**config.mk**
```make
export PLATFORM = ihp-sg13g2
export DESIGN_NAME = fetch_unit_rv32i_flat
export DESIGN_NICKNAME = d
export VERILOG_FILES = /design/src/rtl/fetch_unit_rv32i_pkg.sv /design/src/rtl/fetch_unit_rv32i_if.sv /design/src/rtl/fetch_unit_rv32i.sv /design/src/flat_wrapper.sv
export SDC_FILE = /design/constraint.sdc
export NUM_CORES = 1
export LEC_CHECK = 0
export BUFFER_PORTS_ARGS = -buffer_cell sg13g2_buf_2
export CAP_MARGIN = 25
export CORE_MARGIN = 22
export CORE_UTILIZATION = 43
export DETAILED_ROUTE_END_ITERATION = 12
export GPL_ROUTABILITY_DRIVEN = 0
export PLACE_DENSITY = 0.69
export SYNTH_ARGS = -nofsm -noshare
export SYNTH_HDL_FRONTEND = slang
export SYNTH_SLANG_ARGS = --single-unit
```
**constraint.sdc**
```tcl
create_clock -name clk -period 1.2 [get_ports clk]
set_input_delay 0.12 -clock clk [delete_from_list [all_inputs] [get_ports clk]]
set_output_delay 0.12 -clock clk [all_outputs]
set_load 0.1 [all_outputs]
```
**src/rtl/fetch_unit_rv32i_pkg.sv**
```systemverilog
// Shared types and constants for the RV32I instruction-fetch front end.
package fetch_pkg;

    localparam int unsigned XLEN = 32;

    localparam logic [XLEN-1:0] RESET_PC_DEFAULT = 32'h0000_0000;

    // Canonical NOP (addi x0, x0, 0) for downstream bubble insertion.
    localparam logic [XLEN-1:0] INST_NOP = 32'h0000_0013;

    // REQ: request driven, WAIT: accepted and awaiting response,
    // HOLD: instruction presented to decode, DROP: squash next response.
    typedef enum logic [1:0] {
        REQ  = 2'd0,
        WAIT = 2'd1,
        HOLD = 2'd2,
        DROP = 2'd3
    } fetch_state_e;

endpackage

```
**src/rtl/fetch_unit_rv32i_if.sv**
```systemverilog
// Instruction-memory bus: valid/ready request channel plus valid-only response.
interface fetch_unit_rv32i_if;
    import fetch_pkg::*;

    logic            imem_req_valid;
    logic            imem_req_ready;
    logic [XLEN-1:0] imem_req_addr;
    logic            imem_rsp_valid;
    logic [XLEN-1:0] imem_rsp_data;

    // Fetch unit side.
    modport master (
        output imem_req_valid,
        output imem_req_addr,
        input  imem_req_ready,
        input  imem_rsp_valid,
        input  imem_rsp_data
    );

    // Instruction memory side.
    modport slave (
        input  imem_req_valid,
        input  imem_req_addr,
        output imem_req_ready,
        output imem_rsp_valid,
        output imem_rsp_data
    );

endinterface

```
**src/rtl/fetch_unit_rv32i.sv**
```systemverilog
// RV32I fetch front end: owns the PC, keeps one request outstanding to
// instruction memory, and presents each returned word to decode.
module fetch_unit_rv32i
    import fetch_pkg::*;
#(
    parameter logic [XLEN-1:0] RESET_PC = RESET_PC_DEFAULT
) (
    input  logic                clk,
    input  logic                rst,

    input  logic                redirect_valid,
    input  logic [XLEN-1:0]     redirect_pc,

    fetch_unit_rv32i_if.master  imem,

    output logic                inst_valid,
    input  logic                inst_ready,
    output logic [XLEN-1:0]     inst_data,
    output logic [XLEN-1:0]     inst_pc,
    output logic [XLEN-1:0]     inst_pc_plus4,
    output logic                misalign_err
);

    fetch_state_e    state;
    logic [XLEN-1:0] pc;
    logic [XLEN-1:0] pc_plus4;
    logic [XLEN-1:0] redirect_target;
    logic            req_fire;

    // Wraps naturally at 2^32.
    assign pc_plus4        = pc + 32'd4;
    assign redirect_target = {redirect_pc[XLEN-1:2], 2'b00};

    // Request side depends only on registered state; rst masks it during reset.
    assign imem.imem_req_valid = (state == REQ) && !rst;
    assign imem.imem_req_addr  = pc;
    assign req_fire            = imem.imem_req_valid && imem.imem_req_ready;

    // Fetch FSM, PC and the registered decode-side outputs.
    always_ff @(posedge clk) begin
        if (rst) begin
            state         <= REQ;
            pc            <= RESET_PC;
            inst_valid    <= 1'b0;
            inst_data     <= '0;
            inst_pc       <= RESET_PC;
            inst_pc_plus4 <= RESET_PC + 32'd4;
            misalign_err  <= 1'b0;
        end else begin
            misalign_err <= redirect_valid && (redirect_pc[1:0] != 2'b00);

            if (redirect_valid) begin
                pc <= redirect_target;
                unique case (state)
                    // An accepted request must have its response squashed.
                    REQ:  state <= req_fire ? DROP : REQ;
                    // A response in the same cycle is the one being squashed.
                    WAIT: state <= imem.imem_rsp_valid ? REQ : DROP;
                    HOLD: begin
                        inst_valid <= 1'b0;
                        state      <= REQ;
                    end
                    // If the squashed response lands now, there is nothing left
                    // to drop; waiting longer would stall forever.
                    DROP: state <= imem.imem_rsp_valid ? REQ : DROP;
                    default: state <= REQ;
                endcase
            end else begin
                unique case (state)
                    REQ: begin
                        if (req_fire) begin
                            state <= WAIT;
                        end
                    end
                    WAIT: begin
                        if (imem.imem_rsp_valid) begin
                            inst_data     <= imem.imem_rsp_data;
                            inst_pc       <= pc;
                            inst_pc_plus4 <= pc_plus4;
                            inst_valid    <= 1'b1;
                            state         <= HOLD;
                        end
                    end
                    HOLD: begin
                        if (inst_ready) begin
                            pc         <= pc_plus4;
                            inst_valid <= 1'b0;
                            state      <= REQ;
                        end
                    end
                    DROP: begin
                        if (imem.imem_rsp_valid) begin
                            state <= REQ;
                        end
                    end
                    default: state <= REQ;
                endcase
            end
        end
    end

endmodule
```
**src/flat_wrapper.sv**
```systemverilog
// flat-port wrapper written by rule: the top's interface ports become plain ports
module fetch_unit_rv32i_flat import fetch_pkg::*;
#(
    parameter logic [XLEN-1:0] RESET_PC = RESET_PC_DEFAULT
)
  (clk, rst, redirect_valid, redirect_pc, inst_valid, inst_ready, inst_data, inst_pc, inst_pc_plus4, misalign_err, imem_imem_req_valid, imem_imem_req_addr, imem_imem_req_ready, imem_imem_rsp_valid, imem_imem_rsp_data);
  fetch_unit_rv32i_if imem_i ();
  input  logic clk;
  input  logic rst;
  input  logic redirect_valid;
  input  logic [XLEN-1:0] redirect_pc;
  output logic inst_valid;
  input  logic inst_ready;
  output logic [XLEN-1:0] inst_data;
  output logic [XLEN-1:0] inst_pc;
  output logic [XLEN-1:0] inst_pc_plus4;
  output logic misalign_err;
  output wire logic [$bits(imem_i.imem_req_valid)-1:0] imem_imem_req_valid;
  output wire logic [$bits(imem_i.imem_req_addr)-1:0] imem_imem_req_addr;
  input wire logic [$bits(imem_i.imem_req_ready)-1:0] imem_imem_req_ready;
  input wire logic [$bits(imem_i.imem_rsp_valid)-1:0] imem_imem_rsp_valid;
  input wire logic [$bits(imem_i.imem_rsp_data)-1:0] imem_imem_rsp_data;
  assign imem_imem_req_valid = imem_i.imem_req_valid;
  assign imem_imem_req_addr = imem_i.imem_req_addr;
  assign imem_i.imem_req_ready = imem_imem_req_ready;
  assign imem_i.imem_rsp_valid = imem_imem_rsp_valid;
  assign imem_i.imem_rsp_data = imem_imem_rsp_data;
  fetch_unit_rv32i #(.RESET_PC(RESET_PC)) u_core (.clk(clk), .rst(rst), .redirect_valid(redirect_valid), .redirect_pc(redirect_pc), .imem(imem_i), .inst_valid(inst_valid), .inst_ready(inst_ready), .inst_data(inst_data), .inst_pc(inst_pc), .inst_pc_plus4(inst_pc_plus4), .misalign_err(misalign_err));
endmodule
```
==> results of run 1 <==
state kept, by name, summed over array words and instances, names as in the netlist:
register,cells
u_core.state,2
u_core.misalign_err,1
u_core.imem.imem_req_addr,30
u_core.inst_data,32
u_core.inst_valid,1
u_core.inst_pc,30
u_core.inst_pc_plus4,30
layout make-up:
type	count	area, sq um
Inverter	8	43.55
Timing Repair Buffer	395	4237
Clock buffer	54	1540
Sequential cell	126	6216
Clock inverter	2	10.89
Tie cell	132	958.0
Fill cell	1282	8727
Multi-Input combinational cell	491	4872
kinds of logic (layout without fill, tap and decap cells):
family | Yosys count | in the layout | synth area share (%)
and+or+nand+nor | 279 | 279 | 20.12
AOI/OAI and AO/OA | 152 | 152 | 11.96
DFF | 126 | 126 | 53.27
buffers and inverters | 83 | 459 | 7.000
xor gates and xnor gates | 60 | 60 | 7.516
other | 2 | 132 | 0.1253
final timing paths:
check	end	depth (start not counted)
hold / removal	u_core.imem.imem_req_addr[9]	4
setup / recovery	u_core.imem.imem_req_addr[25]	7
hold reg to reg	u_core.inst_pc[11]	2
setup reg to reg	u_core.imem.imem_req_addr[25]	7
critical path: cells and delay by family, from the launching register on:
family / cells / cell delay (ns)
compound gates: 1 / 0.08
flops: 1 / 0.19
simple gates: 3 / 0.56
buf+inv: 2 / 0.18
xor+xnor: 1 / 0.13
through the flow:
step                      total power [mW]  instances
after floorplan                      6.833        832
after CTS                            12.90       1200
after global placement               7.157       1079
after global routing                 13.22       1208
after detailed placement             7.168       1079
final                                12.85       1208
report_power, final:
part / internal (mW) / switching, mW / total [mW]
logic: 0.432 / 0.922 / 1.35
clock network: 4.00 / 1.57 / 5.57
registers: 5.87 / 0.0606 / 5.93
layout by cell type (no fill, tap or decap), drive strengths merged, types with 11 or more instances in the layout:
| cell type | instances |
|---|---|
| nor3 | 36 |
| o21ai | 47 |
| xnor2 | 50 |
| a21oi | 103 |
| dlygate4sd3 | 64 |
| buf | 385 |
| tiehi | 126 |
| nand3 | 11 |
| dfrbpq | 126 |
| nand2 | 149 |
| nor2 | 39 |
| nor4 | 15 |
repair_timing:
action                                 CTS  global route
hold buffers                            64             0
setup buffers                            1             9
gates cloned                             0             0
pin swaps                                2            27
setup endpoints to repair               30            65
endpoints found under the hold margin   62             0
resized for setup                       19            28
routing by layer:
| layer | global-route usage [%] | wire length (um) | share of wire (%) |
|---|---|---|---|
| Metal2 | 23.08 | 16510 | 54 |
| Metal3 | 14.77 | 13460 | 44 |
| Metal4 | 0.2388 | 690 | 2.3 |
| Metal5 | 0 | 0 | 0 |
==> impl_metrics.toml, run 1 <==
[worst_setup_path]
max_stage_delay_ns = 0.26
arrival_ns = 1.51
r2r_slack_ns = -0.07
startpoint = "u_core.imem.imem_req_addr[8]"
crit_required_ns = 1.44
critPathMaxFanout = 8
crit_slowest_cell = "or4_1"
path_class = "register to register"
reg2reg_from = "u_core.imem.imem_req_addr[8]"
endpoint_kind = "register"
cp-start-kind = "register"
crit_chain = "nand3_1 > or4_1 > buf_8 > buf_16 > nor4_2 > xnor2_1 > a21oi_1"

[floorplanning]
ios = 201
rows = 43
die_area_sq_um = 43330
die_w_um = 208.2
die_y_um = 208.2
core-area_sq_um = 26600
initial_core_util_pct = 43.55
n_tap_cell = 0

[timing]
layout_setup_ws_ns = -0.07145
final_hold_viol_count = 0
worst_slew_pin_slew_ns = 0.2588
finClkSkew_ns = 0.005694
slew_headroom_pct = 89.68
setup_viol = 17
min_period_over_period_pct = 106.0
min_period_ns = 1.271
fin_hold_ws_ns = 0.01825
fin_tns_setup_ns = -0.4143
slew_viol_final = 0
rsz0062_at_grt = "yes"
max_freq_mhz = 786.5
drv_fanout = 1

[route]
final_antenna_net_count = 0
vias_per_cell = 5.238
wirelength_um = 30660
num_vias = 6327
drtIter0Drc = 289
routedWlPerCell_um = 25.38
drt-pass1-iter-count = 4
drt_drc_violations_left = 0

[placed_design]
dpl.hpwl_um = 23160
port_buffers = 194
post-place-ws_ns = -0.08923
placed_area_sq_um = 14940

[final_layout]
area_growth_pct = 54.29
diodes = 0
nets = 1273
final_area_sq_um = 17880
fin_util_pct = 67.20
drive_gt1_share_pct = 30.38

[synthesis]
avgSynthCellArea_sq_um = 16.51
syn-cell-area_sq_um = 11590
yosys-top-cells-count = "149 x nand2_1, 126 x dfrbpq_1, 103 x a21oi_1"
ys_ff_latch = 126
yosysSeqAreaShare_pct = 53.27
synthTopCellsByArea = "dfrbpq_1 53%, nand2_1 9.3%, a21oi_1 8.1%, xnor2_1 6.3%, o21ai_1 3.7%"
netlist_instances = 702
synth_top_cell_by_area = "dfrbpq_1"
synthFlopType = "dfrbpq_1"
yosys.cell_count.top_type = "nand2_1"
synth_warnings = 1
synth.top_cell.area_share_pct = 53.27
ys_types = 29

[clock_network]
clock_tree.root_cell = "buf_8"
clk_latency_ns = 0.37
cts.clk_slew.worst_paths_ns = 0.02
h-tree-depth = 5
clock_path_buffers = 3
clock-sinks = 126
cts_tree = "built"
cts_made_buffers = 49

[job]
maxCapViolations = 0

[global_route]
grtUsageTotal_pct = 9.284
antenna_found_initial = 0
grt_remaining_overflow = 0
grt_pass1_vias = 6570
grt_max_degree = 17
grt_pass1_wl_um = 45220

[power_and_ir_drop]
p_leak_nw = 686.0
ir_worst_vdd_mv = 15.74
pwr_density_cell_nw_per_um2 = 719.1

[worst_hold_path]
hold_start = "redirect_pc[9]"
min_path_type = "primary input to register"

[outcome]
violations = "max-fanout violations, negative setup slack"
status = "finished, violations left"
Note: power is estimated with default switching activity, not from simulation.
==> inputs of run 2 (changes only) <==
ABC_AREA = 1   (was default)
PLACE_DENSITY = 0.71   (was 0.69)
==> run 2 against run 1 <==
The run still ends with max-fanout violations, negative setup slack unresolved. Final cell count decreased by 5.3%. Wire length decreased by 2.6%. Clock power about the same. Hold slack got worse by 0.0022 ns. Flip-flop and latch count unchanged. Critical endpoint is now u_core.imem.imem_req_addr[28].
==> impl_metrics.toml, run 2 <==
[synthesis]
synth.area.mux_share_pct = 0
yosysSeqAreaShare_pct = 58.87
yosys.cell_count.top_type = "dfrbpq_1"
avgSynthCellArea_sq_um = 16.94
yosys-top-cells-count = "126 x dfrbpq_1, 115 x o21ai_1, 110 x a21oi_1"
ys_types = 30
netlist_instances = 619
synth-simple-area-share_pct = 6.645
ys_ff_latch = 126
synthFlopType = "dfrbpq_1"
synth_warnings = 1
synth_comb_area_leader = "compound AO/OA/AOI/OAI gates"
syn-cell-area_sq_um = 10490
synth-xor-area-share_pct = 2.630
synth.top_cell.area_share_pct = 58.87
synthTopCellsByArea = "dfrbpq_1 59%, o21ai_1 10%, a21oi_1 9.5%, inv_1 4.4%, buf_1 3.2%"
synth_top_cell_by_area = "dfrbpq_1"
synth_compound_area_share_pct = 23.36

[final_layout]
final_cell_mix = "227 x buf_2, 126 x tiehi, 121 x dfrbpq_1"
final_area_sq_um = 16700
largest_register = "u_core.inst_data"
largest_reg_flops = 32
mostFrequentLayoutCell = "buf_2"
fin_util_pct = 69.07
drive_gt1_share_pct = 28.23
diodes = 0
fillers = 1117
area_growth_pct = 59.25
nets = 1213

[route]
wirelength_um = 29880
drt_drc_violations_left = 0
num_vias = 6002
drt-pass1-iter-count = 4
wl_metal2_um = 15410
drtIter0Drc = 219
vias_per_cell = 5.247
final_antenna_net_count = 0
routedWlPerCell_um = 26.12
route.metal4.wl_um = 525
wl_metal3_um = 13940

[clock_network]
clk_latency_ns = 0.37
cts_tree = "built"
h-tree-depth = 5
clock_tree.root_cell = "buf_8"
cts_made_buffers = 49
clock-sinks = 126
cts.clk_slew.worst_paths_ns = 0.02
clock_path_buffers = 3

[global_route]
grt_max_degree = 17
grtUsagemetal4_pct = 0.1921
top_usage_layer = "Metal2"
grt_pass1_wl_um = 43960
grtUsageTotal_pct = 9.848
grt_pass1_vias = 6262
antenna_found_initial = 0
use_metal3_pct = 16.44
metal2_usage_pct = 23.57
grt_remaining_overflow = 0

[power_and_ir_drop]
pwr_density_cell_nw_per_um2 = 779.5
p_leak_nw = 608.9
ir_worst_vdd_mv = 13.66

[timing]
min_period_ns = 1.651
slew_headroom_pct = 90.29
slew_viol_final = 0
rsz0062_at_grt = "yes"
setup_viol = 42
drv_fanout = 1
max_freq_mhz = 605.8
finClkSkew_ns = 0.008289
layout_setup_ws_ns = -0.4507
final_hold_viol_count = 0
worst_slew_pin_slew_ns = 0.2434
min_period_over_period_pct = 137.6

[floorplanning]
n_tap_cell = 0
die_area_sq_um = 40060
core-area_sq_um = 24180
rows = 41
die_y_um = 200.2
ios = 201
initial_core_util_pct = 43.37
die_w_um = 200.2

[worst_setup_path]
crit_required_ns = 1.44
critPathMaxFanout = 5
endpoint_kind = "register"
arrival_ns = 1.89
path_class = "register to register"
cp-start-kind = "register"

[placed_design]
dpl.hpwl_um = 21970
port_buffers = 194
placed_area_sq_um = 13930

[outcome]
status = "finished, violations left"
violations = "max-fanout violations, negative setup slack"

[worst_hold_path]
min_path_type = "primary input to register"

[job]
maxCapViolations = 0
[run 2: through the flow]
stage | setup slack, ns | std cells | power (mW) | hold slack [ns] | setup TNS [ns]
final | -0.4507 | 1144 | 13.02 | 0.01603 | -13.02
after global routing | -0.6089 | 1144 | 13.39 | 0.01360 | -19.82
after CTS | -0.4877 | 1146 | 13.02 | 0.001040 | -13.98
after detailed placement | -0.4950 | 1019 | 7.351 | 0.2773 | -13.32
after global placement | -0.4047 | 1019 | 7.339 | 0.2737 | -10.93
after floorplan | -0.6695 | 749 | 6.943 | 0.2308 | -17.33
[run 2: path summary, 6_finish.rpt]
check | from | endpoint | slack (ns) | cells past startpoint
max reg2reg | u_core.imem.imem_req_addr[2] | u_core.imem.imem_req_addr[28] | -0.45 | 12
max | u_core.imem.imem_req_addr[2] | u_core.imem.imem_req_addr[28] | -0.45 | 12
min reg2reg | u_core.inst_pc[24] | u_core.inst_pc[24] | 0.29 | 2
min | redirect_pc[1] | u_core.misalign_err | 0.02 | 3
[run 2: cells by family after synthesis]
group,Yosys count
XOR/XNOR,19
other,2
flip-flops,126
AND/OR/NAND/NOR,80
buffers and inverters,136
AO/OA/AOI/OAI,256
[run 2: final cells by class]
cell class	count	area [sq um]	share of cell area [%]
tie	132	958.0	5.737
sequential	126	6182	37.02
clock buffer	50	1511	9.051
clock inverter	2	10.89	0.06520
inverter	85	469.9	2.814
timing repair buffer	394	4041	24.20
multi-input combinational	355	3525	21.11
[run 2: power breakdown]
| part | total (mW) | switching (mW) | internal, mW |
|---|---|---|---|
| logic | 1.50 | 1.07 | 0.438 |
| clock network | 5.54 | 1.58 | 3.96 |
| registers | 5.97 | 0.0692 | 5.90 |
| total | 13.0 | 2.72 | 10.3 |
[run 2: per-layer routing]
metal / up-vias / share of wire [%]
Metal1: 3136 / -
Metal2: 2772 / 52
Metal3: 90 / 47
Metal4: 4 / 1.8
Metal5: - / 0.027
[run 2: what timing repair did]
action                                  in CTS  in global routing
hold buffers                                60                  1
pin swaps                                    9                 19
setup buffers                               15                  6
endpoints found under the setup margin      42                100
gates resized for setup                     17                 24
endpoints found under the hold margin       61                  1
[run 2: critical path: stages (launching register included)]
cell,delay (ns)
dfrbpq_2,0.18
nand3_1,0.12
nor3_2,0.13
nand4_1,0.12
buf_2,0.11
nor3_2,0.14
nand4_1,0.12
buf_2,0.11
nor3_2,0.15
nand3_1,0.13
nand2_2,0.06
nand3_1,0.09
a21oi_2,0.07
==> inputs of run 3 (changes only) <==
PLACE_DENSITY = 0.68   (was 0.71)
clock period = 1.8 ns   (was 1.2 ns; I/O delays follow)
==> run 3 against run 2 <==
The flow finishes with violations (max-fanout violations). Sequential share of layout area increased by 4.2 points. Design area shrank 10%. Wire length fell by 12%. Power shrank 34%. Clock-buffer cell count up 2. Via count is 11% lower. First-iteration DRC count decreased by 13%. Maximum frequency fell by 1.9%. Critical path depth decreased by 1. Flip-flop and latch count unchanged. Clock power shrank 33%. Largest cell class unchanged.
==> impl_metrics.toml, run 3 (synthesis gave the netlist of run 2 again) <==
[final_layout]
fillers = 1293
final_area_sq_um = 15010
largest_register = "u_core.inst_data"
mostFrequentLayoutCell = "buf_2"
multiInputGateArea_sq_um = 3458
fin_util_pct = 62.07
diodes = 0
final_cell_mix = "199 x buf_2, 126 x tiehi, 121 x dfrbpq_1"
drive_gt1_share_pct = 25.80
area_growth_pct = 43.12
nets = 1094
regArea_sq_um = 6182
largest_reg_flops = 32

[outcome]
violations = "max-fanout violations"
status = "finished, violations left"

[global_route]
grt_max_degree = 17
antenna_found_initial = 0
grt_pass1_vias = 5694
grt_remaining_overflow = 0
grtUsageTotal_pct = 8.640
grt_pass1_wl_um = 38590

[timing]
min_period_over_period_pct = 93.44
final_hold_viol_count = 0
slew_viol_final = 0
slew_headroom_pct = 88.63
max_freq_mhz = 594.6
drv_fanout = 1
setup_viol = 0
fin_hold_ws_ns = 0.02399
min_period_ns = 1.682
finClkSkew_ns = 0.007240
rsz0062_at_grt = "no"
worst_slew_pin_slew_ns = 0.2850

[worst_hold_path]
min_path_cells = 3
min_path_type = "primary input to register"

[placed_design]
port_buffers = 194
dpl.hpwl_um = 20900
placed_area_sq_um = 13310

[worst_setup_path]
path_class = "register to register"
critPathMaxFanout = 5
path_depth = 11
crit_chain = "nand3_1 > nor3_2 > nand4_1 > buf_2 > nor3_2 > nand4_1 > nor3_2 > nand3_1 > nand2_2 > nand3_1 > a21oi_2"
endpoint_kind = "register"
crit_family = "simple AND/OR/NAND/NOR gates"
reg2regPathDepth = 11
max_stage_delay_ns = 0.22
cp-start-kind = "register"
arrival_ns = 1.92
crit_required_ns = 2.04
crit_buf_inv = 1
crit_slowest_cell = "nand4_1"

[clock_network]
clock_path_buffers = 3
cts_made_buffers = 49
clk_latency_ns = 0.37
clock_tree.root_cell = "buf_8"
cts.clk_slew.worst_paths_ns = 0.02
clock-sinks = 126
h-tree-depth = 5
cts_tree = "built"

[route]
routedWlPerCell_um = 25.63
wirelength_um = 26320
drt_drc_violations_left = 0
num_vias = 5342
final_antenna_net_count = 0
drt-pass1-iter-count = 4
drtIter0Drc = 190
vias_per_cell = 5.202

[power_and_ir_drop]
ir_worst_vdd_mv = 6.543
p_leak_nw = 665.3
pwr_density_cell_nw_per_um2 = 569.3

[floorplanning]
die_w_um = 200.2
ios = 201
rows = 41
die_area_sq_um = 40060
initial_core_util_pct = 43.37
n_tap_cell = 0
die_y_um = 200.2
core-area_sq_um = 24180

[job]
maxCapViolations = 0
[run 3: changes by cell type in the layout (fill, tap and decap cells not counted), sizes merged]
| cell | previous run | this run |
|---|---|---|
| buf | 383 | 322 |
| dlygate4sd3 | 61 | 5 |
[run 3: worst reg2reg max path: cells and delay by family, from the launching register on]
| family | cells | stage delay (ns) |
|---|---|---|
| flops | 1 | 0.18 |
| buf+inv | 1 | 0.11 |
| simple gates | 9 | 1.20 |
| compound gates | 1 | 0.07 |
[run 3: layout make-up]
cell class	count	share of cell area [%]
flip-flops and latches	126	41.19
clock buffers	52	10.17
multi-input cells	355	23.04
repair buffers	275	16.06
inverters	85	3.083
clock inverters	2	0.07254
tie cells	132	6.384
[run 3: what timing repair did]
item | in CTS | in global routing
setup endpoints to repair | 13 | 28
cloned | 0 | 0
resized for setup | 0 | 2
hold buffers | 4 | 1
hold endpoints to repair | 4 | 1
setup buffers | 6 | 2
pin swaps | 7 | 6
[run 3: path summary, 6_finish.rpt]
check	startpoint	to	slack [ns]
hold reg to reg	u_core.inst_data[15]	u_core.inst_data[15]	0.28
setup reg to reg	u_core.imem.imem_req_addr[4]	u_core.imem.imem_req_addr[28]	0.12
setup / recovery	u_core.imem.imem_req_addr[4]	u_core.imem.imem_req_addr[28]	0.12
hold / removal	imem_imem_rsp_data[3]	u_core.inst_data[3]	0.02
[run 3: routing by layer]
metal | global-route usage, % | routed length (um) | vias to the layer above
Metal5 | 0 | 1 | -
Metal4 | 0 | 221 | 2
Metal3 | 15.44 | 13170 | 57
Metal2 | 19.53 | 12920 | 2391
Metal1 | - | - | 2892
[run 3: per-stage QoR]
step | setup WS, ns | cells | total power, mW | setup TNS [ns]
after floorplan | -0.06954 | 749 | 4.629 | -0.1916
after global placement | 0.02358 | 960 | 4.850 | 0
after detailed placement | -0.1035 | 960 | 4.854 | -0.4879
after CTS | -0.03234 | 1024 | 8.584 | -0.06245
after global routing | 0.001727 | 1027 | 8.793 | 0
final | 0.1181 | 1027 | 8.543 | 0
[run 3: where the power goes]
group	internal (mW)	switching, mW
registers	3.93	0.0634
clock network	2.65	1.05
logic	0.188	0.654
